**src/rtl/gray_seq_pkg.sv**
```systemverilog
// gray_seq_pkg: shared FSM state, run-mode and direction encodings for the Gray sequencer
package gray_seq_pkg;
  localparam logic [1:0] ST_IDLE = 2'd0;
  localparam logic [1:0] ST_RUN  = 2'd1;
  localparam logic [1:0] ST_DONE = 2'd2;
  localparam logic MODE_ONESHOT = 1'b0;
  localparam logic MODE_FREE    = 1'b1;
  localparam logic DIR_UP   = 1'b0;
  localparam logic DIR_DOWN = 1'b1;
endpackage

```
**src/rtl/gray_seq_ctrl_if.sv**
```systemverilog
// gray_seq_ctrl_if: command/status bundle between a command source and the Gray sequencer
// master (command source) drives: start, mode, dir, len, pause, stop, clr
// slave  (sequencer)      drives: gray, busy, done, wrap
interface gray_seq_ctrl_if #(parameter int N = 4) ();
  logic         start;
  logic         mode;
  logic         dir;
  logic [N-1:0] len;
  logic         pause;
  logic         stop;
  logic         clr;
  logic [N-1:0] gray;
  logic         busy;
  logic         done;
  logic         wrap;
  modport master (output start, mode, dir, len, pause, stop, clr, input gray, busy, done, wrap);
  modport slave  (input start, mode, dir, len, pause, stop, clr, output gray, busy, done, wrap);
endinterface

```
**src/rtl/gray_step_core.sv**
```systemverilog
// gray_step_core: N-bit binary counter with +/-1 step, clear, registered Gray output and wrap pulse
// ports: clk, reset_n (async active-low), en_i (step), dir_i (1 = down), clr_i (zero count),
//        gray_o (registered Gray code), wrap_o (pulse after a step crossing max<->0)
module gray_step_core import gray_seq_pkg::*; #(
  parameter int N = 4
) (
  input  logic         clk,
  input  logic         reset_n,
  input  logic         en_i,
  input  logic         dir_i,
  input  logic         clr_i,
  output logic [N-1:0] gray_o,
  output logic         wrap_o
);
  logic [N-1:0] bin_q, bin_d, gray_q;
  logic         wrap_q, wrap_d;
  always_comb begin
    bin_d  = clr_i ? '0 : en_i ? (dir_i == DIR_DOWN ? bin_q - 1'b1 : bin_q + 1'b1) : bin_q;
    wrap_d = en_i && !clr_i && (dir_i == DIR_DOWN ? bin_q == '0 : &bin_q);
  end
  // Gray is computed from the next binary value so a step shows on gray at the same edge.
  always_ff @(posedge clk or negedge reset_n) begin
    if (!reset_n) begin
      bin_q  <= '0;
      gray_q <= '0;
      wrap_q <= 1'b0;
    end else begin
      bin_q  <= bin_d;
      gray_q <= bin_d ^ (bin_d >> 1);
      wrap_q <= wrap_d;
    end
  end
  assign gray_o = gray_q;
  assign wrap_o = wrap_q;
endmodule

```
**src/rtl/gray_seq_ctrl.sv**
```systemverilog
// gray_seq_ctrl: IDLE/RUN/DONE sequencer stepping a Gray counter in one-shot or free-run mode
// ports: clk, reset_n (async active-low), bus (slave side of gray_seq_ctrl_if: commands in,
//        gray/busy/done/wrap status out)
module gray_seq_ctrl import gray_seq_pkg::*; #(
  parameter int N = 4
) (
  input  logic          clk,
  input  logic          reset_n,
  gray_seq_ctrl_if.slave bus
);
  logic [1:0]   state_q, state_d;
  logic         mode_q, mode_d, dir_q, dir_d, step;
  logic [N-1:0] len_q, len_d, cnt_q, cnt_d;
  // RUN priority: stop > pause > step; a one-shot finishes on the step reaching len.
  always_comb begin
    state_d = state_q;
    mode_d  = mode_q;
    dir_d   = dir_q;
    len_d   = len_q;
    cnt_d   = cnt_q;
    step    = 1'b0;
    case (state_q)
      ST_IDLE: if (bus.start) begin
        mode_d  = bus.mode;
        dir_d   = bus.dir;
        len_d   = bus.len;
        cnt_d   = '0;
        state_d = (bus.mode == MODE_FREE || bus.len != '0) ? ST_RUN : ST_DONE;
      end
      ST_RUN: if (bus.stop) state_d = ST_IDLE;
      else if (!bus.pause) begin
        step  = 1'b1;
        cnt_d = cnt_q + 1'b1;
        if (mode_q == MODE_ONESHOT && cnt_d == len_q) state_d = ST_DONE;
      end
      default: state_d = ST_IDLE;
    endcase
  end
  always_ff @(posedge clk or negedge reset_n) begin
    if (!reset_n) begin
      state_q <= ST_IDLE;
      mode_q  <= MODE_ONESHOT;
      dir_q   <= DIR_UP;
      len_q   <= '0;
      cnt_q   <= '0;
    end else begin
      state_q <= state_d;
      mode_q  <= mode_d;
      dir_q   <= dir_d;
      len_q   <= len_d;
      cnt_q   <= cnt_d;
    end
  end
  gray_step_core #(.N(N)) u_core (
    .clk    (clk),
    .reset_n(reset_n),
    .en_i   (step),
    .dir_i  (dir_q),
    .clr_i  (state_q == ST_IDLE && bus.clr),
    .gray_o (bus.gray),
    .wrap_o (bus.wrap)
  );
  assign bus.busy = state_q == ST_RUN;
  assign bus.done = state_q == ST_DONE;
endmodule

```
**src/flat_wrapper.sv**
```systemverilog
// flat-port wrapper written by rule: the top's interface ports become plain ports
module gray_seq_ctrl_flat import gray_seq_pkg::*;
#(
  parameter int N = 4
)
  (clk, reset_n, bus_start, bus_mode, bus_dir, bus_len, bus_pause, bus_stop, bus_clr, bus_gray, bus_busy, bus_done, bus_wrap);
  gray_seq_ctrl_if #(.N(N)) bus_i ();
  input  logic clk;
  input  logic reset_n;
  input wire logic [$bits(bus_i.start)-1:0] bus_start;
  input wire logic [$bits(bus_i.mode)-1:0] bus_mode;
  input wire logic [$bits(bus_i.dir)-1:0] bus_dir;
  input wire logic [$bits(bus_i.len)-1:0] bus_len;
  input wire logic [$bits(bus_i.pause)-1:0] bus_pause;
  input wire logic [$bits(bus_i.stop)-1:0] bus_stop;
  input wire logic [$bits(bus_i.clr)-1:0] bus_clr;
  output wire logic [$bits(bus_i.gray)-1:0] bus_gray;
  output wire logic [$bits(bus_i.busy)-1:0] bus_busy;
  output wire logic [$bits(bus_i.done)-1:0] bus_done;
  output wire logic [$bits(bus_i.wrap)-1:0] bus_wrap;
  assign bus_i.start = bus_start;
  assign bus_i.mode = bus_mode;
  assign bus_i.dir = bus_dir;
  assign bus_i.len = bus_len;
  assign bus_i.pause = bus_pause;
  assign bus_i.stop = bus_stop;
  assign bus_i.clr = bus_clr;
  assign bus_gray = bus_i.gray;
  assign bus_busy = bus_i.busy;
  assign bus_done = bus_i.done;
  assign bus_wrap = bus_i.wrap;
  gray_seq_ctrl #(.N(N)) u_core (.clk(clk), .reset_n(reset_n), .bus(bus_i));
endmodule
```
**config.mk**
```make
export PLATFORM = asap7
export DESIGN_NAME = gray_seq_ctrl_flat
export DESIGN_NICKNAME = d
export VERILOG_FILES = /design/src/rtl/gray_seq_pkg.sv /design/src/rtl/gray_seq_ctrl_if.sv /design/src/rtl/gray_step_core.sv /design/src/rtl/gray_seq_ctrl.sv /design/src/flat_wrapper.sv
export SDC_FILE = /design/constraint.sdc
export NUM_CORES = 1
export LEC_CHECK = 0
export BUFFER_PORTS_ARGS = -buffer_cell BUFx4_ASAP7_75t_R
export CORE_ASPECT_RATIO = 1.5
export CORE_UTILIZATION = 61
export CORNER = BC
export DETAILED_ROUTE_END_ITERATION = 8
export PLACE_DENSITY_LB_ADDON = 0.08
export SYNTH_ARGS = -nofsm -noshare
export SYNTH_HDL_FRONTEND = slang
export SYNTH_SLANG_ARGS = --single-unit
```
**constraint.sdc**
```tcl
# times in ps, capacitances in fF
create_clock -name clk -period 420 [get_ports clk]
set_clock_uncertainty 10 [all_clocks]
set_input_delay 0 -clock clk [delete_from_list [all_inputs] [get_ports clk]]
set_output_delay 0 -clock clk [all_outputs]
set_load 10 [all_outputs]
```
**asap7_excerpts/config.mk**
```make
# Excerpt of asap7/config.mk
# The design's config.mk overrides what is set with ?=.
export DONT_USE_CELLS          = *x1p*_ASAP7* *xp*_ASAP7*
export DONT_USE_CELLS          += SDF* ICG*
export IO_PLACER_H             ?= M4
export IO_PLACER_V             ?= M5
export MIN_ROUTING_LAYER       ?= M2
export MIN_CLK_ROUTING_LAYER   ?= M4
export MAX_ROUTING_LAYER       ?= M7
```
**asap7_excerpts/tech.lef**
```lef
# Excerpt of asap7/lef/asap7_tech_1x_201209.lef
LAYER M1
  TYPE ROUTING ;
  DIRECTION VERTICAL ;
  PITCH 0.036 ;
  WIDTH 0.018 ;
END M1
LAYER M2
  TYPE ROUTING ;
  DIRECTION HORIZONTAL ;
  WIDTH 0.018 ;
  PITCH 0.045 0.036 ;
END M2
LAYER M3
  TYPE ROUTING ;
  DIRECTION VERTICAL ;
  PITCH 0.036 ;
  WIDTH 0.018 ;
END M3
LAYER M4
  TYPE ROUTING ;
  DIRECTION HORIZONTAL ;
  PITCH 0.048 ;
  WIDTH 0.024 ;
END M4
LAYER M5
  TYPE ROUTING ;
  DIRECTION VERTICAL ;
  PITCH 0.048 ;
  WIDTH 0.024 ;
END M5
LAYER M6
  TYPE ROUTING ;
  DIRECTION HORIZONTAL ;
  PITCH 0.064 ;
  WIDTH 0.032 ;
END M6
LAYER M7
  TYPE ROUTING ;
  DIRECTION VERTICAL ;
  PITCH 0.064 ;
  WIDTH 0.032 ;
  TYPE ROUTING ;
  DIRECTION VERTICAL ;
END M7
# Excerpt of asap7/lef/asap7sc7p5t_28_R_1x_220121a.lef
SITE asap7sc7p5t
  CLASS CORE ;
  SIZE 0.054 BY 0.270 ;
END asap7sc7p5t
```
**asap7_excerpts/setRC.tcl**
```tcl
# Excerpt of asap7/setRC.tcl
# kohm/um and fF/um, for estimates until the routed wires are extracted.
set_layer_rc -layer M2 -resistance 4.62311E-02 -capacitance 1.84542E-01
set_layer_rc -layer M3 -resistance 3.63251E-02 -capacitance 1.53955E-01
set_layer_rc -layer M4 -resistance 2.03083E-02 -capacitance 1.89434E-01
set_layer_rc -layer M5 -resistance 1.93005E-02 -capacitance 1.71593E-01
set_layer_rc -layer M6 -resistance 1.18619E-02 -capacitance 1.76146E-01
set_layer_rc -layer M7 -resistance 1.25311E-02 -capacitance 1.47030E-01
set_wire_rc -signal -resistance 3.23151E-02 -capacitance 1.73323E-01
set_wire_rc -clock -resistance 5.13971E-02 -capacitance 1.44549E-01
```
**asap7_excerpts/cells.lib**
```liberty
/* Excerpt of the cell library that the flow read, with its values unchanged. Cells: for some kinds
   of gate, the type with the most total area after synthesis (run 1). Some cells of the worst setup
   path after synthesis (run 1) are included. Delay tables are given for some arcs of that path.
   Units and nominal conditions, the same in each file, are given once. Everything else is left out.
   */
/* asap7/lib/NLDM/asap7sc7p5t_AO_RVT_FF_nldm_211120.lib.gz */
library (asap7sc7p5t_AO_RVT_FF_nldm_211120) {
  delay_model : table_lookup;
  capacitive_load_unit (1,ff);
  leakage_power_unit : "1pW";
  time_unit : "1ps";
  voltage_unit : "1V";
  nom_temperature : 0;
  nom_voltage : 0.77;
  operating_conditions (PVT_0P77V_0C) {
    process : 1;
    temperature : 0;
    voltage : 0.77;
  }
  cell (AO21x1_ASAP7_75t_R) {
    area : 0.08748;
    leakage_power () {
      value : 82.0151;
    }
    pin (Y) {
      direction : output;
      function : "(A1 * A2) + (B)";
    }
    pin (A1) {
      direction : input;
      capacitance : 0.620008;
    }
    pin (A2) {
      direction : input;
      capacitance : 0.634173;
    }
    pin (B) {
      direction : input;
      capacitance : 0.634463;
    }
  }
}
/* asap7/lib/NLDM/asap7sc7p5t_SIMPLE_RVT_FF_nldm_211120.lib.gz */
library (asap7sc7p5t_SIMPLE_RVT_FF_nldm_250407) {
  lu_table_template (delay_template_7x7) {
    variable_1 : input_net_transition;
    variable_2 : total_output_net_capacitance;
  }
  cell (AND2x2_ASAP7_75t_R) {
    area : 0.08748;
    cell_leakage_power : 91.3895;
    leakage_power () {
      value : 91.3895;
    }
    pin (Y) {
      direction : output;
      function : "(A * B)";
    }
    pin (A) {
      direction : input;
      capacitance : 0.565527;
    }
    pin (B) {
      direction : input;
      capacitance : 0.577011;
    }
  }
  cell (AND4x1_ASAP7_75t_R) {
    area : 0.10206;
    pin (Y) {
      direction : output;
      function : "(A * B * C * D)";
      timing () {
        related_pin : "D";
        timing_sense : positive_unate;
        timing_type : combinational;
        cell_rise (delay_template_7x7) {
          index_1 ("5, 10, 20, 40, 80, 160, 320");
          index_2 ("0.72, 1.44, 2.88, 5.76, 11.52, 23.04, 46.08");
          values ( \
            "21.5407, 24.4278, 29.2699, 37.665, 53.196, 83.5155, 143.911", \
            "22.1376, 25.022, 29.858, 38.2563, 53.791, 84.1086, 144.489", \
            "23.1777, 26.0617, 30.894, 39.2961, 54.8279, 85.1505, 145.556", \
            "24.6138, 27.5692, 32.4811, 40.9674, 56.5559, 86.8762, 147.269", \
            "26.7493, 29.7651, 34.758, 43.3363, 59.0565, 89.5232, 149.919", \
            "29.9204, 33.1069, 38.3001, 47.0652, 62.9146, 93.4259, 153.977", \
            "34.1975, 37.717, 43.3561, 52.6223, 68.9572, 99.7136, 160.329" \
          );
        }
      }
    }
    pin (A) {
      direction : input;
      capacitance : 0.65759;
    }
    pin (B) {
      direction : input;
      capacitance : 0.613859;
    }
    pin (C) {
      direction : input;
      capacitance : 0.612111;
    }
    pin (D) {
      direction : input;
      capacitance : 0.630056;
    }
  }
  cell (NAND2x1_ASAP7_75t_R) {
    area : 0.08748;
    cell_leakage_power : 73.0228;
    leakage_power () {
      value : 73.0228;
    }
    pin (Y) {
      direction : output;
      function : "(!A) + (!B)";
    }
    pin (A) {
      direction : input;
      capacitance : 1.07898;
    }
    pin (B) {
      direction : input;
      capacitance : 1.08055;
    }
  }
  cell (XNOR2x2_ASAP7_75t_R) {
    area : 0.16038;
    cell_leakage_power : 154.365;
    leakage_power () {
      value : 154.365;
    }
    pin (Y) {
      direction : output;
      function : "(A * B) + (!A * !B)";
    }
    pin (A) {
      direction : input;
      capacitance : 1.08224;
    }
    pin (B) {
      direction : input;
      capacitance : 1.01434;
    }
  }
}
/* asap7/lib/NLDM/asap7sc7p5t_SEQ_RVT_FF_nldm_220123.lib */
library (asap7sc7p5t_SEQ_RVT_FF_nldm_220123) {
  lu_table_template (delay_template_7x7) {
    variable_1 : input_net_transition;
    variable_2 : total_output_net_capacitance;
  }
  cell (DFFASRHQNx1_ASAP7_75t_R) {
    area : 0.37908;
    leakage_power () {
      value : 190.671;
    }
    pin (QN) {
      direction : output;
      function : "IQN";
      timing () {
        related_pin : "CLK";
        timing_sense : non_unate;
        timing_type : rising_edge;
        cell_fall (delay_template_7x7) {
          index_1 ("5, 10, 20, 40, 80, 160, 320");
          index_2 ("0.72, 1.44, 2.88, 5.76, 11.52, 23.04, 46.08");
          values ( \
            "36.5224, 40.4407, 46.7566, 56.3899, 71.9257, 99.6584, 153.253", \
            "38.0546, 41.9779, 48.2945, 57.9249, 73.4601, 101.169, 154.744", \
            "40.8568, 44.7739, 51.0991, 60.73, 76.2625, 103.966, 157.508", \
            "45.0069, 48.9207, 55.2367, 64.8754, 80.4174, 108.155, 161.747", \
            "50.5199, 54.4289, 60.7485, 70.3828, 85.9414, 113.695, 167.257", \
            "57.7569, 61.6462, 67.9493, 77.5765, 93.1119, 120.851, 174.49", \
            "66.8251, 70.6945, 76.9778, 86.5942, 102.135, 129.85, 183.41" \
          );
        }
      }
    }
    pin (CLK) {
      direction : input;
      capacitance : 0.503152;
    }
    pin (D) {
      direction : input;
      capacitance : 0.623429;
    }
    pin (RESETN) {
      direction : input;
      capacitance : 0.802909;
    }
    pin (SETN) {
      direction : input;
      capacitance : 1.16446;
    }
    ff (IQN,IQNN) {
      clear : "!SETN";
      clocked_on : "CLK";
      next_state : "!D";
      preset : "!RESETN";
    }
  }
}
```
After elaboration in Yosys (flattened, before gate mapping)
Cells that the tools add are included.
Widths: inputs -> output; s select.
{ "totals": {"output_inout_bits": 7, "wordCells": 52, "reg_bits": 21} }
{ "classes": {"reduce_logical": 14, "eq_ne": 8, "n_mux": 17, "bitwise": 2, "addsub": 3} }
{ "op_table": {"columns": ["operator", "count"], "rows": [
  ["$mux 4", 6],
  ["$mux 2", 5],
  ["$add 4x1->4 const B", 2],
  ["$pmux 4 s2", 1],
  ["$reduce_and 4->1", 2],
  ["$ne 2x2->1 const B", 3],
  ["$eq 4x4->1", 1],
  ["$logic_and 1x1->1", 4],
  ["$logic_not 4->1", 1],
  ["$mux 1", 4],
  ["$pmux 2 s2", 1],
  ["$reduce_bool 4->1", 1],
  ["$sub 4x1->4 const B", 1],
  ["$xor 4x3->4", 1],
  ["$ne 3x2->1 const B", 1],
  ["$ne 3x3->1 const B", 1],
  ["$reduce_and 3->1", 1],
  ["$eq 2x1->1 const B", 1],
  ["$eq 2x2->1 const B", 1],
  ["$logic_not 2->1", 1],
  ["$reduce_and 2->1", 1],
  ["$reduce_bool 2->1", 1],
  ["$logic_not 1->1", 1],
  ["$logic_or 1x1->1", 1],
  ["$not 1->1", 1]
]} }

Depth between registers and ports, before layout
Gate-level depths: netlist (run 1).
{ "logic_depth": {"ltp_word": 7, "ltp_mapped": 7, "mapped_depth_nobuf": 6} }

Modules after synthesis
From an unflattened synthesis (run 1), not the netlist that was laid out.
{ "hier_totals": {"cells_unflattened": 120, "area_unflattened_um2": 17.336} }
{ "modules_own_cells": {"columns": ["module", "n_inst", "seq_area_each_um2", "cells_each", "area_per_inst_um2"], "rows": [
  ["gray_seq_ctrl", 1, 4.549, 75, 10.848],
  ["gray_step_core", 1, 3.033, 45, 6.488]
]} }

Worst setup path after synthesis (run 1)
Ideal clock, no wire load.
{ "synth_path": {"kind": "register -> register", "start": "reg u_core.u_core.bin_q[1]", "end": "reg u_core.u_core.gray_q[1] (netlist: u_core.u_core.gray_o[1])", "setup_time_ps": 15.4, "setup_slack_ps": 207.0, "t_required_ps": 394.6, "synth_period_minus_slack_ps": 213.0, "arrival_ps": 187.6, "n_path_buf": 0, "stages_incl_launch_ff": 7, "cell_sequence": "DFFASRHQNx1 FAx1 XNOR2x2 AND4x1 XNOR2x2 NAND2x1 XNOR2x1"} }
{ "synth_between": {"elab_chain_len": 5} }
{ "synth_lines": {"columns": ["element", "line", "text"], "rows": [
  ["start: declaration", "gray_step_core.sv:15", "logic [N-1:0] bin_q, bin_d, gray_q;"],
  ["start signal: assignment", "gray_step_core.sv:28", "bin_q <= bin_d;"],
  ["$add 4x1->4 or $sub 4x1->4 (tied branches)", "gray_step_core.sv:18", "bin_d = clr_i ? '0 : en_i ? (dir_i == DIR_DOWN ? bin_q - 1'b1 : bin_q + 1'b1) : bin_q;"],
  ["$mux 4", "gray_step_core.sv:18", null],
  ["$mux 4 (*) (2 in a row)", "gray_step_core.sv:18", null],
  ["$xor 4x3->4 (*)", "gray_step_core.sv:29", "gray_q <= bin_d ^ (bin_d >> 1);"],
  ["end signal: assignment", "gray_step_core.sv:29", null],
  ["end: declaration", "gray_step_core.sv:15", null]
]} }
Every way passes the cells marked *; elsewhere a longest branch is shown, timed or not.
A chain may end at the register's enable or synchronous reset.

Final worst setup path (run 1)
{ "layout_path": {"start": "reg u_core.u_core.bin_q[1]", "end": "reg u_core.u_core.gray_q[2] (netlist: u_core.u_core.gray_o[2])"} }
{ "layout_between": {"elab_chain_len": 5} }
{ "layout_lines": {"columns": ["element", "line"], "rows": [
  ["$add 4x1->4 or $sub 4x1->4 (tied branches)", "gray_step_core.sv:18"],
  ["$mux 4 (*) (3 in a row)", "gray_step_core.sv:18"],
  ["$xor 4x3->4 (*)", "gray_step_core.sv:29"]
]} }
Marks and branches as above.

The excerpt's cells in the synthesized netlist (run 1)
{ "synth_cell_usage": {"columns": ["lib_cell", "count", "area_um2"], "rows": [
  ["DFFASRHQNx1", 20, 7.582],
  ["XNOR2x2", 8, 1.283],
  ["AO21x1", 10, 0.875],
  ["AND2x2", 8, 0.700],
  ["NAND2x1", 8, 0.700],
  ["AND4x1", 1, 0.102],
  ["other types (22)", 57, 5.468],
  ["all cells", 112, 16.709]
]} }

Cell delays on the worst setup path before layout (run 1)
Ideal clock, no wire load.
{ "synth_path_start": {"kind": "register -> register", "launch_clk_at_ps": 0.0} }
{ "synth_arcs": {"columns": ["lib_cell", "pins", "edges", "in_slew_ps", "output_load_fF", "cell_delay_ps", "out_arrival_ps"], "rows": [
  ["DFFASRHQNx1", "CLK to QN", "rise to fall", 0.0, 4.94, 52.1, 52.1],
  ["FAx1", "B to CON", "fall to rise", 36.6, 1.01, 25.4, 77.6],
  ["XNOR2x2", "B to Y", "rise to rise", 33.0, 0.63, 25.4, 103.0],
  ["AND4x1", "D to Y", "rise to rise", 7.1, 1.01, 23.0, 126.0],
  ["XNOR2x2", "B to Y", "rise to fall", 12.6, 1.08, 25.6, 151.6],
  ["NAND2x1", "B to Y", "fall to rise", 7.9, 3.96, 16.1, 167.7],
  ["XNOR2x1", "A to Y", "rise to rise", 29.5, 0.62, 19.9, 187.6]
]} }
{ "synth_path_end": {"arrival_ps": 187.6, "t_required_ps": 394.6, "setup_slack_ps": 207.0} }

==> results of run 1 <==
-- metrics by stage --
stage	hold slack, ps	std cells	power [µW]	cell area [µm²]	worst slack (ps)
6_report	8.242	224	419.5	22.72	198.5
5_1_grt	8.039	224	430.7	22.72	192.8
4_1_cts	7.242	224	416.0	22.72	198.8
3_5_place_dp	-0.8139	190	356.5	20.14	200.6
3_3_place_gp	-0.8671	190	351.5	20.14	204.7
2_1_floorplan	-26.90	131	334.8	17.54	207.0
-- logic make-up after synthesis --
logic type               count (synthesis)  share of synthesized area
AO/OA/AOI/OAI                           25                     0.1571
XOR/XNOR                                11                     0.1082
buffers and inverters                   18                    0.06894
AND/OR/NAND/NOR                         36                     0.1972
other                                    1                   0.002618
flip-flops                              20                     0.4538
adder cells (fa/ha/maj)                  1                    0.01222
-- cell type report --
cell class                 instances  area, µm²
fill                             110      3.441
sequential                        20      7.582
tie                               20     0.8748
inverter                          13     0.5686
clock buffer                       4     0.3937
multi-input combinational         73      7.932
tap                               46      1.341
timing repair buffer              48      4.024
-- worst max-delay path, cell delays in order (launching register included) --
cell                     delay (ps)
DFFASRHQNx1_ASAP7_75t_R          60
FAx1_ASAP7_75t_R                 27
XNOR2x2_ASAP7_75t_R              26
AND4x1_ASAP7_75t_R               24
XNOR2x2_ASAP7_75t_R              26
NAND2x1_ASAP7_75t_R              16
XNOR2x1_ASAP7_75t_R              20
-- per-layer routing --
layer,track usage,share of wire,vias up
M1,-,-,468
M4,0.02315,0.089,9
M7,0,0,-
M2,0.1415,0.30,681
M6,0,0,0
M3,0.1960,0.58,72
M5,0.02363,0.022,0
-- power breakdown --
part	total (µW)	leakage [µW]	internal (µW)	switching, µW
clock	43.4	0.000283	20.4	23.0
combinational	233	0.00885	124	109
sequential	143	0.00219	106	37.2
-- layout by cell type (no fill, tap or decap), types with 4 or more instances in the layout --
master,Yosys,layout
INVx1_ASAP7_75t_R,13,13
AND2x2_ASAP7_75t_R,8,8
BUFx2_ASAP7_75t_R,2,33
BUFx4_ASAP7_75t_R,0,18
OAI21x1_ASAP7_75t_R,4,4
AO21x1_ASAP7_75t_R,10,10
XNOR2x2_ASAP7_75t_R,8,8
AND3x1_ASAP7_75t_R,4,4
TIEHIx1_ASAP7_75t_R,1,20
NAND2x1_ASAP7_75t_R,8,8
NOR2x1_ASAP7_75t_R,7,7
DFFASRHQNx1_ASAP7_75t_R,20,20
OA21x2_ASAP7_75t_R,5,5
-- sequential cells by signal, indices dropped and copies added, names as in the netlist --
name,cells
u_core.cnt_q,4
u_core.dir_q,1
u_core.len_q,4
u_core.mode_q,1
u_core.state_q,2
u_core.u_core.bin_q,4
u_core.u_core.gray_o,3
u_core.u_core.wrap_o,1
-- worst max path at each step --
stage          depth (start not counted)                              from                                 to
3_3_place_gp                           6  u_core.u_core.bin_q[1]$_DFF_PN0_  u_core.u_core.gray_o[1]$_DFF_PN0_
5_1_grt                                6  u_core.u_core.bin_q[1]$_DFF_PN0_  u_core.u_core.gray_o[1]$_DFF_PN0_
4_1_cts                                6  u_core.u_core.bin_q[1]$_DFF_PN0_  u_core.u_core.gray_o[2]$_DFF_PN0_
2_1_floorplan                          6  u_core.u_core.bin_q[1]$_DFF_PN0_  u_core.u_core.gray_o[1]$_DFF_PN0_
3_5_place_dp                           6  u_core.u_core.bin_q[1]$_DFF_PN0_  u_core.u_core.gray_o[1]$_DFF_PN0_
6_report                               6  u_core.u_core.bin_q[1]$_DFF_PN0_  u_core.u_core.gray_o[2]$_DFF_PN0_
-- repair_timing --
item / in CTS / in global routing
setup buffers: 0 / 0
endpoints found under the hold margin: 34 / 0
hold buffers: 30 / 0
==> impl_metrics.ini, run 1 <==
[worst_hold_path]
hold_path_depth = 5
hold_start = bus_len[1]
hold_path_class = primary input to flop
worstHoldEndpoint = u_core.len_q[1]$_DFFE_PN0P_

[sta]
rsz0062_at_grt = false
slew-limit-headroom = 0.8003
setup_violations = 0
fin_setup_tns_ps = 0
report.final.hold_viol_count = 0
max_slew.worst_pin.slew_ps = 63.92
fmax_mhz = 4515
post-route-period-util = 0.5273
timing.final.max_slew_violations = 0
period_needed_ps = 221.5

[routing]
drt_first_iter_violations = 12
detail-route-antenna-nets = 0
m3_routed_length_um = 184
routedLengthm2_um = 96
route.vias.total = 1230
first_pass_iters = 2
drc_errors = 0
route.final.wire_length_um = 316
vias_per_cell = 5.491
m4RoutedLength_um = 28
routedWlPerCell_um = 1.411

[logic_synthesis]
yosys.area.top_type = DFFASRHQNx1_ASAP7_75t_R
async_flop_share = 1.000
synthMostInstantiatedCell = DFFASRHQNx1_ASAP7_75t_R
ys_dominant_reg_cell = DFFASRHQNx1_ASAP7_75t_R
synthesis.instances = 112
avgSynthCellArea_um2 = 0.1492
share_of_the_synthesized_area_in_the_top_cell_type = 0.4538
yosysWarnings = 1
cell_area_after_synthesis_um2 = 16.71
synth.top_cells.by_area = DFFASRHQNx1_ASAP7_75t_R, XNOR2x2_ASAP7_75t_R, AO21x1_ASAP7_75t_R, AND2x2_ASAP7_75t_R, NAND2x1_ASAP7_75t_R
yosys-top-cells-count = DFFASRHQNx1_ASAP7_75t_R, INVx1_ASAP7_75t_R, AO21x1_ASAP7_75t_R
yosysUniqueCellTypes = 28
synth-seq-area-share = 0.4538
post_synthesis_register_bit_count = 20

[finish]
finish.utilization = 0.8685
design.final.nets = 192
diodes = 0
flow.area_growth_from_synthesis_pct = 35.95
drive_gt1_frac = 0.4382

[run]
timing.max_cap.violations = 0

[placed_design]
place_congestion = 0.5412
port_buffers = 18
dpl.hpwl_um = 216.5

[floorplanning]
coreArea_um2 = 26.16
dieWidth_um = 6.273
initial_utilization = 0.6388
design.die.area_um2 = 52.76
design.portCount = 19
die_height_um = 8.410
placementRows = 23

[clocking]
clock_tree_from_tritoncts = done
clockRootBuffer = BUFx2_ASAP7_75t_R
cts_buffers = 3
postCtsResizedCells = 0
cts.path.max_buffers = 2
clk_latency_ps = 35
clock_sink_count = 20
clkTransAtPathRegs_ps = 27
h-tree-depth = 1

[worst_setup_path]
worst_setup_slack_for_register_to_register_paths_ps = 199
regToRegStartpoint = u_core.u_core.bin_q[1]$_DFF_PN0_
worstReg2RegEnd = u_core.u_core.gray_o[2]$_DFF_PN0_
crit_type = flop to flop
start_kind = flop
timing.reg2reg.worst_path_depth = 6
crit_fanout = 4
crit_path_dat_ps = 235
worstPathRequired_ps = 433
worstSetupEndpointType = flop

[grt]
grt_remaining_overflow = 0
vias_in_the_first_global_route = 1265
grt_start_max_net_pins = 21
grt_pass1_wl_um = 535
overall_routing_resource_usage = 0.07990

[pwr]
max_rail_drop_vdd_uv = 9365
p_per_area_nw_per_um2 = 18470
leakagePower_uw = 0.01132

[run_status]
run_status = finished clean
(Power assumes the default switching activity.)
==> run 2: changes to the inputs <==
--- a/config.mk
+++ b/config.mk
@@ -5,9 +5,10 @@
 export SDC_FILE = /design/constraint.sdc
 export NUM_CORES = 1
 export LEC_CHECK = 0
+export ABC_AREA = 1
 export BUFFER_PORTS_ARGS = -buffer_cell BUFx4_ASAP7_75t_R
 export CORE_ASPECT_RATIO = 1.5
-export CORE_UTILIZATION = 61
+export CORE_UTILIZATION = 58
 export CORNER = BC
 export DETAILED_ROUTE_END_ITERATION = 8
 export PLACE_DENSITY_LB_ADDON = 0.08
==> constraint.sdc (replaced) <==
# times in ps, capacitances in fF
create_clock -name clk -period 210 [get_ports clk]
set_clock_uncertainty 10 [all_clocks]
set_input_delay 0 -clock clk [delete_from_list [all_inputs] [get_ports clk]]
set_output_delay 0 -clock clk [all_outputs]
set_load 10 [all_outputs]
==> run 2 against run 1 <==
  * Final area rose by 15%
  * Clock power rose by 61%
  * Critical path depth rose by 2
  * First-iteration DRC count rose by 130%
  * Die area rose by 17%
  * Synthesized area rose by 18%
  * Flip-flop and latch count did not move
  * Power rose by 140%
  * Maximum frequency rose by 14%
  * Routed wire length rose by 16%
  * Register-to-register slack got worse by 180 ps
  * Via count rose by 15%
==> impl_metrics.ini, run 2 <==
[finish]
drive_gt1_frac = 0.3458
finish.instance_area_um2 = 26.23
flow.area_growth_from_synthesis_pct = 32.96
leading_cell_types_in_the_layout_fill_and_taps_excluded = BUFx2_ASAP7_75t_R, INVx1_ASAP7_75t_R, DFFASRHQNx1_ASAP7_75t_R, TIEHIx1_ASAP7_75t_R, BUFx4_ASAP7_75t_R
top_regs = u_core.cnt_q x4, u_core.len_q x4, u_core.u_core.bin_q x4
diodes = 0
final_common_cell = BUFx2_ASAP7_75t_R
design.final.nets = 228

[logic_synthesis]
yosys.area.top_type = DFFASRHQNx1_ASAP7_75t_R
synthesis.instances = 147
yosysUniqueCellTypes = 25
synth-seq-area-share = 0.3843
post_synthesis_register_bit_count = 20
synth.top_cells.by_area = DFFASRHQNx1_ASAP7_75t_R, XOR2x2_ASAP7_75t_R, NAND2x1_ASAP7_75t_R, NOR2x1_ASAP7_75t_R, AO21x1_ASAP7_75t_R
share_of_the_synthesized_area_in_the_top_cell_type = 0.3843
ys_dominant_reg_cell = DFFASRHQNx1_ASAP7_75t_R
cell_area_after_synthesis_um2 = 19.73
synthMostInstantiatedCell = INVx1_ASAP7_75t_R
async_flop_share = 1.000
avgSynthCellArea_um2 = 0.1342
yosys-top-cells-count = INVx1_ASAP7_75t_R, DFFASRHQNx1_ASAP7_75t_R, NAND2x1_ASAP7_75t_R, NOR2x1_ASAP7_75t_R, AO21x1_ASAP7_75t_R
yosysWarnings = 1

[placed_design]
port_buffers = 18
place_congestion = 0.5280
dpl_cell_area_um2 = 23.97
dpl.hpwl_um = 292.7

[grt]
grt_start_max_net_pins = 21
vias_in_the_first_global_route = 1502
grt_pass1_wl_um = 645
overall_routing_resource_usage = 0.08196
grt_remaining_overflow = 0

[sta]
rsz0062_at_grt = false
setup_violations = 0
max_slew.worst_pin.slew_ps = 66.22
fin_setup_tns_ps = 0
slew-limit-headroom = 0.7931
period_needed_ps = 194.8
fmax_mhz = 5134
post-route-period-util = 0.9276
timing.final.max_slew_violations = 0
report.final.hold_viol_count = 0

[worst_setup_path]
worstPathRequired_ps = 223
crit_path_dat_ps = 208
crit_type = flop to flop
crit_fanout = 7
worstSetupEndpointType = flop
start_kind = flop

[pwr]
p_int_uw = 534.1
seq_power_share = 0.266
power.share.switching = 0.4584
max_rail_drop_vdd_uv = 12240
part_of_the_total_power_dissipated_in_combinational_logic = 0.663
share_clk_of_total_power = 0.071
p_per_area_nw_per_um2 = 37600
p_sw_uw = 452.0
leakagePower_uw = 0.01337

[clocking]
clock_tree_from_tritoncts = done
clk_latency_ps = 35
h-tree-depth = 1
cts_buffers = 3
clkTransAtPathRegs_ps = 28
clockRootBuffer = BUFx2_ASAP7_75t_R
clock_sink_count = 20
cts.path.max_buffers = 2
postCtsResizedCells = 0

[worst_hold_path]
hold_path_class = primary input to flop

[routing]
route.final.wire_length_um = 366
route.vias.total = 1415
routedWlPerCell_um = 1.376
drc_errors = 0
drt_first_iter_violations = 27
first_pass_iters = 2
detail-route-antenna-nets = 0
vias_per_cell = 5.320

[floorplanning]
die_height_um = 9.142
coreArea_um2 = 32.98
design.die.area_um2 = 61.81
dieWidth_um = 6.761
design.portCount = 19
initial_utilization = 0.5982
placementRows = 26

[run_status]
run_status = finished clean

[run]
timing.max_cap.violations = 0
## run 2: cell count changes after synthesis, sizes merged, moves of 3 or more
cell / delta
NOR2: +10
OR3: -3
AOI21: +8
INV: +14
AND3: +5
AND2: -5
OA21: -4
NAND2: +8
NOR3: +3
XNOR2: -8
XOR2: +10
## run 2: path summary, 6_finish.rpt
path	start	to	slack, ps	cells after the start
worst max-delay path	u_core.cnt_q[0]$_DFFE_PN0P_	u_core.state_q[0]$_DFFE_PN0P_	15	8
worst min-delay path	bus_start	u_core.len_q[1]$_DFFE_PN0P_	1	4
worst max register to register	u_core.cnt_q[0]$_DFFE_PN0P_	u_core.state_q[0]$_DFFE_PN0P_	15	8
max in group asynchronous	reset_n	u_core.u_core.gray_o[2]$_DFF_PN0_	162	5
min in group asynchronous	reset_n	u_core.u_core.bin_q[1]$_DFF_PN0_	9	5
worst min register to register	u_core.len_q[1]$_DFFE_PN0P_	u_core.len_q[1]$_DFFE_PN0P_	49	2
## run 2: metrics by stage
stage               total power (µW)  utilization  hold slack, ps  setup WS [ps]  cells
floorplan                      793.8            -          -26.90          6.138    166
global placement               875.8       0.7268         -0.6471          21.10    236
detailed placement             884.5       0.7268         -0.5795          18.59    236
CTS                            976.6       0.7909          0.5614          5.408    265
global route                    1017       0.7953           1.832          8.959    266
finish                         986.1       0.7953           1.250          15.21    266
## run 2: what timing repair did
action	4_1_cts	5_1_grt
hold buffers	25	0
endpoints found under the hold margin	31	0
setup buffers	0	1
setup endpoints to repair	0	1
## run 2: per-layer routing
| layer | GRT usage | vias up | routed length, µm |
|---|---|---|---|
| M6 | 0 | 0 | 0 |
| M3 | 0.2004 | 69 | 228 |
| M7 | 0 | - | 0 |
| M1 | - | 569 | - |
| M2 | 0.1423 | 759 | 99 |
| M5 | 0.02630 | 0 | 13 |
| M4 | 0.01781 | 18 | 25 |
## run 2: worst max-delay path: stages (launching register included)
cell and delay [ps]:
DFFASRHQNx1_ASAP7_75t_R 46, BUFx6f_ASAP7_75t_R 19, XOR2x2_ASAP7_75t_R 29, XOR2x2_ASAP7_75t_R 26, NOR2x1_ASAP7_75t_R 8, NAND2x1_ASAP7_75t_R 11, OAI21x1_ASAP7_75t_R 9, NAND2x1_ASAP7_75t_R 10
BUFx2_ASAP7_75t_R 14
## run 2: power groups by stage
stage	Clock (µW)	Combinational, µW	Sequential (µW)
finish	69.8	654	262
global route	72.8	677	267
CTS	69.2	636	271
detailed placement	0	609	276
global placement	0	602	274
floorplan	0	529	265
## run 2: kinds of logic after synthesis
kind of cell / share of synthesized area
compound gates: 0.1641
xor+xnor: 0.1057
buf+inv: 0.07761
fa+ha+maj: 0.01035
flops: 0.3843
other cells: 0.002217
simple gates: 0.2557
## run 2: layout make-up
| class | instances | area (µm²) |
|---|---|---|
| fillers | 179 | 6.751 |
| inverters | 27 | 1.239 |
| multi-input cells | 95 | 10.57 |
| well taps | 52 | 1.516 |
| tie cells | 20 | 0.8748 |
| clock buffers | 3 | 0.2187 |
| repair buffers | 48 | 4.155 |
| flip-flops and latches | 20 | 7.582 |
| clock inverters | 1 | 0.07290 |
==> run 3: changes to the inputs <==
--- a/config.mk
+++ b/config.mk
@@ -11,7 +11,7 @@
 export CORE_UTILIZATION = 58
 export CORNER = BC
 export DETAILED_ROUTE_END_ITERATION = 8
-export PLACE_DENSITY_LB_ADDON = 0.08
+export PLACE_DENSITY = 0.81
 export SYNTH_ARGS = -nofsm -noshare
 export SYNTH_HDL_FRONTEND = slang
 export SYNTH_SLANG_ARGS = --single-unit
==> run 3 against run 2 <==
  * Via count shrank 1.6%
  * Non-clock buffer count is 3 lower
  * Final cell count decreased by 1.5%
  * Maximum frequency shrank 1.8%
  * Critical path depth shrank 1
  * Power decreased by 2.5%
  * Final area fell by 1.4%
  * Sequential share of layout area rose by 0.42 points
  * Critical endpoint is now u_core.u_core.gray_o[1]$_DFF_PN0_
  * Register-to-register slack lost 4 ps
  * Largest power group unchanged
  * Highest routed layer unchanged
  * Utilization shrank 1.1 points
  * Sequential power is 4% higher
==> impl_metrics.ini, run 3 (synthesis gave the netlist of run 2 again) <==
[sta]
timing.final.max_slew_violations = 0
slew-limit-headroom = 0.7983
setup_slack_ps = 11.70
max_slew.worst_pin.slew_ps = 64.55
fin_setup_tns_ps = 0
rsz0062_at_grt = false
fmax_mhz = 5043
period_needed_ps = 198.3
report.final.hold_viol_count = 0
setup_violations = 0
post-route-period-util = 0.9443

[run_status]
run_status = finished clean

[finish]
leading_cell_types_in_the_layout_fill_and_taps_excluded = BUFx2_ASAP7_75t_R, INVx1_ASAP7_75t_R, DFFASRHQNx1_ASAP7_75t_R, TIEHIx1_ASAP7_75t_R, BUFx4_ASAP7_75t_R
diodes = 0
flow.area_growth_from_synthesis_pct = 31.04
final_common_cell = BUFx2_ASAP7_75t_R
top_regs = u_core.cnt_q x4, u_core.len_q x4, u_core.u_core.bin_q x4
design.final.nets = 225
drive_gt1_frac = 0.3333
layout.filler_cells = 178

[clocking]
clk_latency_ps = 34
clkTransAtPathRegs_ps = 24
h-tree-depth = 1
clockRootBuffer = BUFx2_ASAP7_75t_R
clock_tree_from_tritoncts = done
clock_sink_count = 20
cts.path.max_buffers = 2
cts_buffers = 3
cts.repair_timing.setup_buffer_count = 0

[pwr]
leakagePower_uw = 0.01294
p_per_area_nw_per_um2 = 37190
max_rail_drop_vdd_uv = 13660

[routing]
routedWlPerCell_um = 1.389
first_pass_iters = 4
drt_first_iter_violations = 5
route.vias.total = 1393
detail-route-antenna-nets = 0
route.final.wire_length_um = 364
drc_errors = 0
vias_per_cell = 5.317

[worst_setup_path]
worst_path_max_stage_delay_ps = 57
regToRegStartpoint = u_core.state_q[1]$_DFFE_PN0P_
cp_slowest_cell = DFFASRHQNx1_ASAP7_75t_R
worstSetupEndpointType = flop
cpMostUsedCell = INVx2_ASAP7_75t_R
worstPathRequired_ps = 221
crit_type = flop to flop
cells_along_the_critical_path = INVx2 -> NOR2x2 -> NAND3x2 -> INVx2 -> NAND2x1 -> AOI21x1 -> XOR2x2
crit_path_dat_ps = 209
crit_fanout = 7
start_kind = flop
cp-startpoint = u_core.state_q[1]$_DFFE_PN0P_

[floorplanning]
die_height_um = 9.142
placementRows = 26
dieWidth_um = 6.761
design.portCount = 19
coreArea_um2 = 32.98
initial_utilization = 0.5982
design.die.area_um2 = 61.81

[placed_design]
port_buffers = 18
dpl.hpwl_um = 286.6
dp_slack_ps = 15.91
place_congestion = 0.5228

[grt]
vias_in_the_first_global_route = 1493
grt_pass1_wl_um = 639
grt_remaining_overflow = 0
overall_routing_resource_usage = 0.08216
grt_start_max_net_pins = 21

[worst_hold_path]
hold_start = bus_stop
hold_path_class = primary input to flop

[run]
timing.max_cap.violations = 0
-- run 3: cell types whose count changed in the layout (fill, tap and decap cells not counted), sizes merged --
cell / delta
BUF: -3
INV: -1
-- run 3: final timing paths --
check	end	slack, ps	cells past startpoint
max reg2reg	u_core.u_core.gray_o[1]$_DFF_PN0_	12	7
min reg2reg	u_core.len_q[1]$_DFFE_PN0P_	48	2
max	u_core.u_core.gray_o[1]$_DFF_PN0_	12	7
min in group asynchronous	u_core.u_core.gray_o[2]$_DFF_PN0_	11	5
min	u_core.state_q[0]$_DFFE_PN0P_	0.9	5
max in group asynchronous	u_core.cnt_q[1]$_DFFE_PN0P_	163	5
-- run 3: cell type report --
class,count,area (µm²),share of cell area
Tie cell,20,0.8748,0.03384
Multi-Input combinational cell,95,10.57,0.4089
Inverter,27,1.239,0.04794
Clock buffer,3,0.2187,0.008460
Timing Repair Buffer,45,3.849,0.1489
Tap cell,52,1.516,0.05866
Sequential cell,20,7.582,0.2933
-- run 3: per-stage QoR --
| stage | area [µm²] | cells | power [µW] | hold WS [ps] | util |
|---|---|---|---|---|---|
| after floorplan | 20.56 | 166 | 793.8 | -26.90 | - |
| after global placement | 23.88 | 235 | 871.8 | -0.7006 | 0.7241 |
| final | 25.85 | 262 | 961.4 | 0.9353 | 0.7838 |
| after global routing | 25.85 | 262 | 995.6 | 2.747 | 0.7838 |
| after CTS | 25.78 | 261 | 960.7 | 0.7008 | 0.7816 |
| after detailed placement | 23.88 | 235 | 879.7 | -0.9270 | 0.7241 |
-- run 3: where the power goes --
part	total, µW	leakage, µW	internal (µW)	switching (µW)
clock	61.5	0.000130	19.6	41.9
sequential	272	0.00217	205	67.2
combinational	628	0.0106	294	334
total	961	0.0129	518	443
-- run 3: repair_timing --
item / in CTS / in global routing
resized for setup: 0 / 0
hold endpoints to repair: 30 / 2
hold buffers: 23 / 1
-- run 3: layer usage --
metal / wire (µm) / up-vias / GRT usage / part of all wire
M7: 0 / - / 0 / 0
M6: 0 / 0 / 0 / 0
M5: 15 / 0 / 0.02893 / 0.041
M4: 25 / 18 / 0.01994 / 0.069
M3: 225 / 61 / 0.1994 / 0.62
M2: 98 / 752 / 0.1400 / 0.27
M1: - / 562 / - / -
-- run 3: worst max-delay path, delay by kind of cell, from the launching register on --
kind	cells	cell delay, ps
DFF	1	57
and+or+nand+nor	3	50
buffers and inverters	2	30
xor gates and xnor gates	1	27
AOI/OAI and AO/OA	1	10
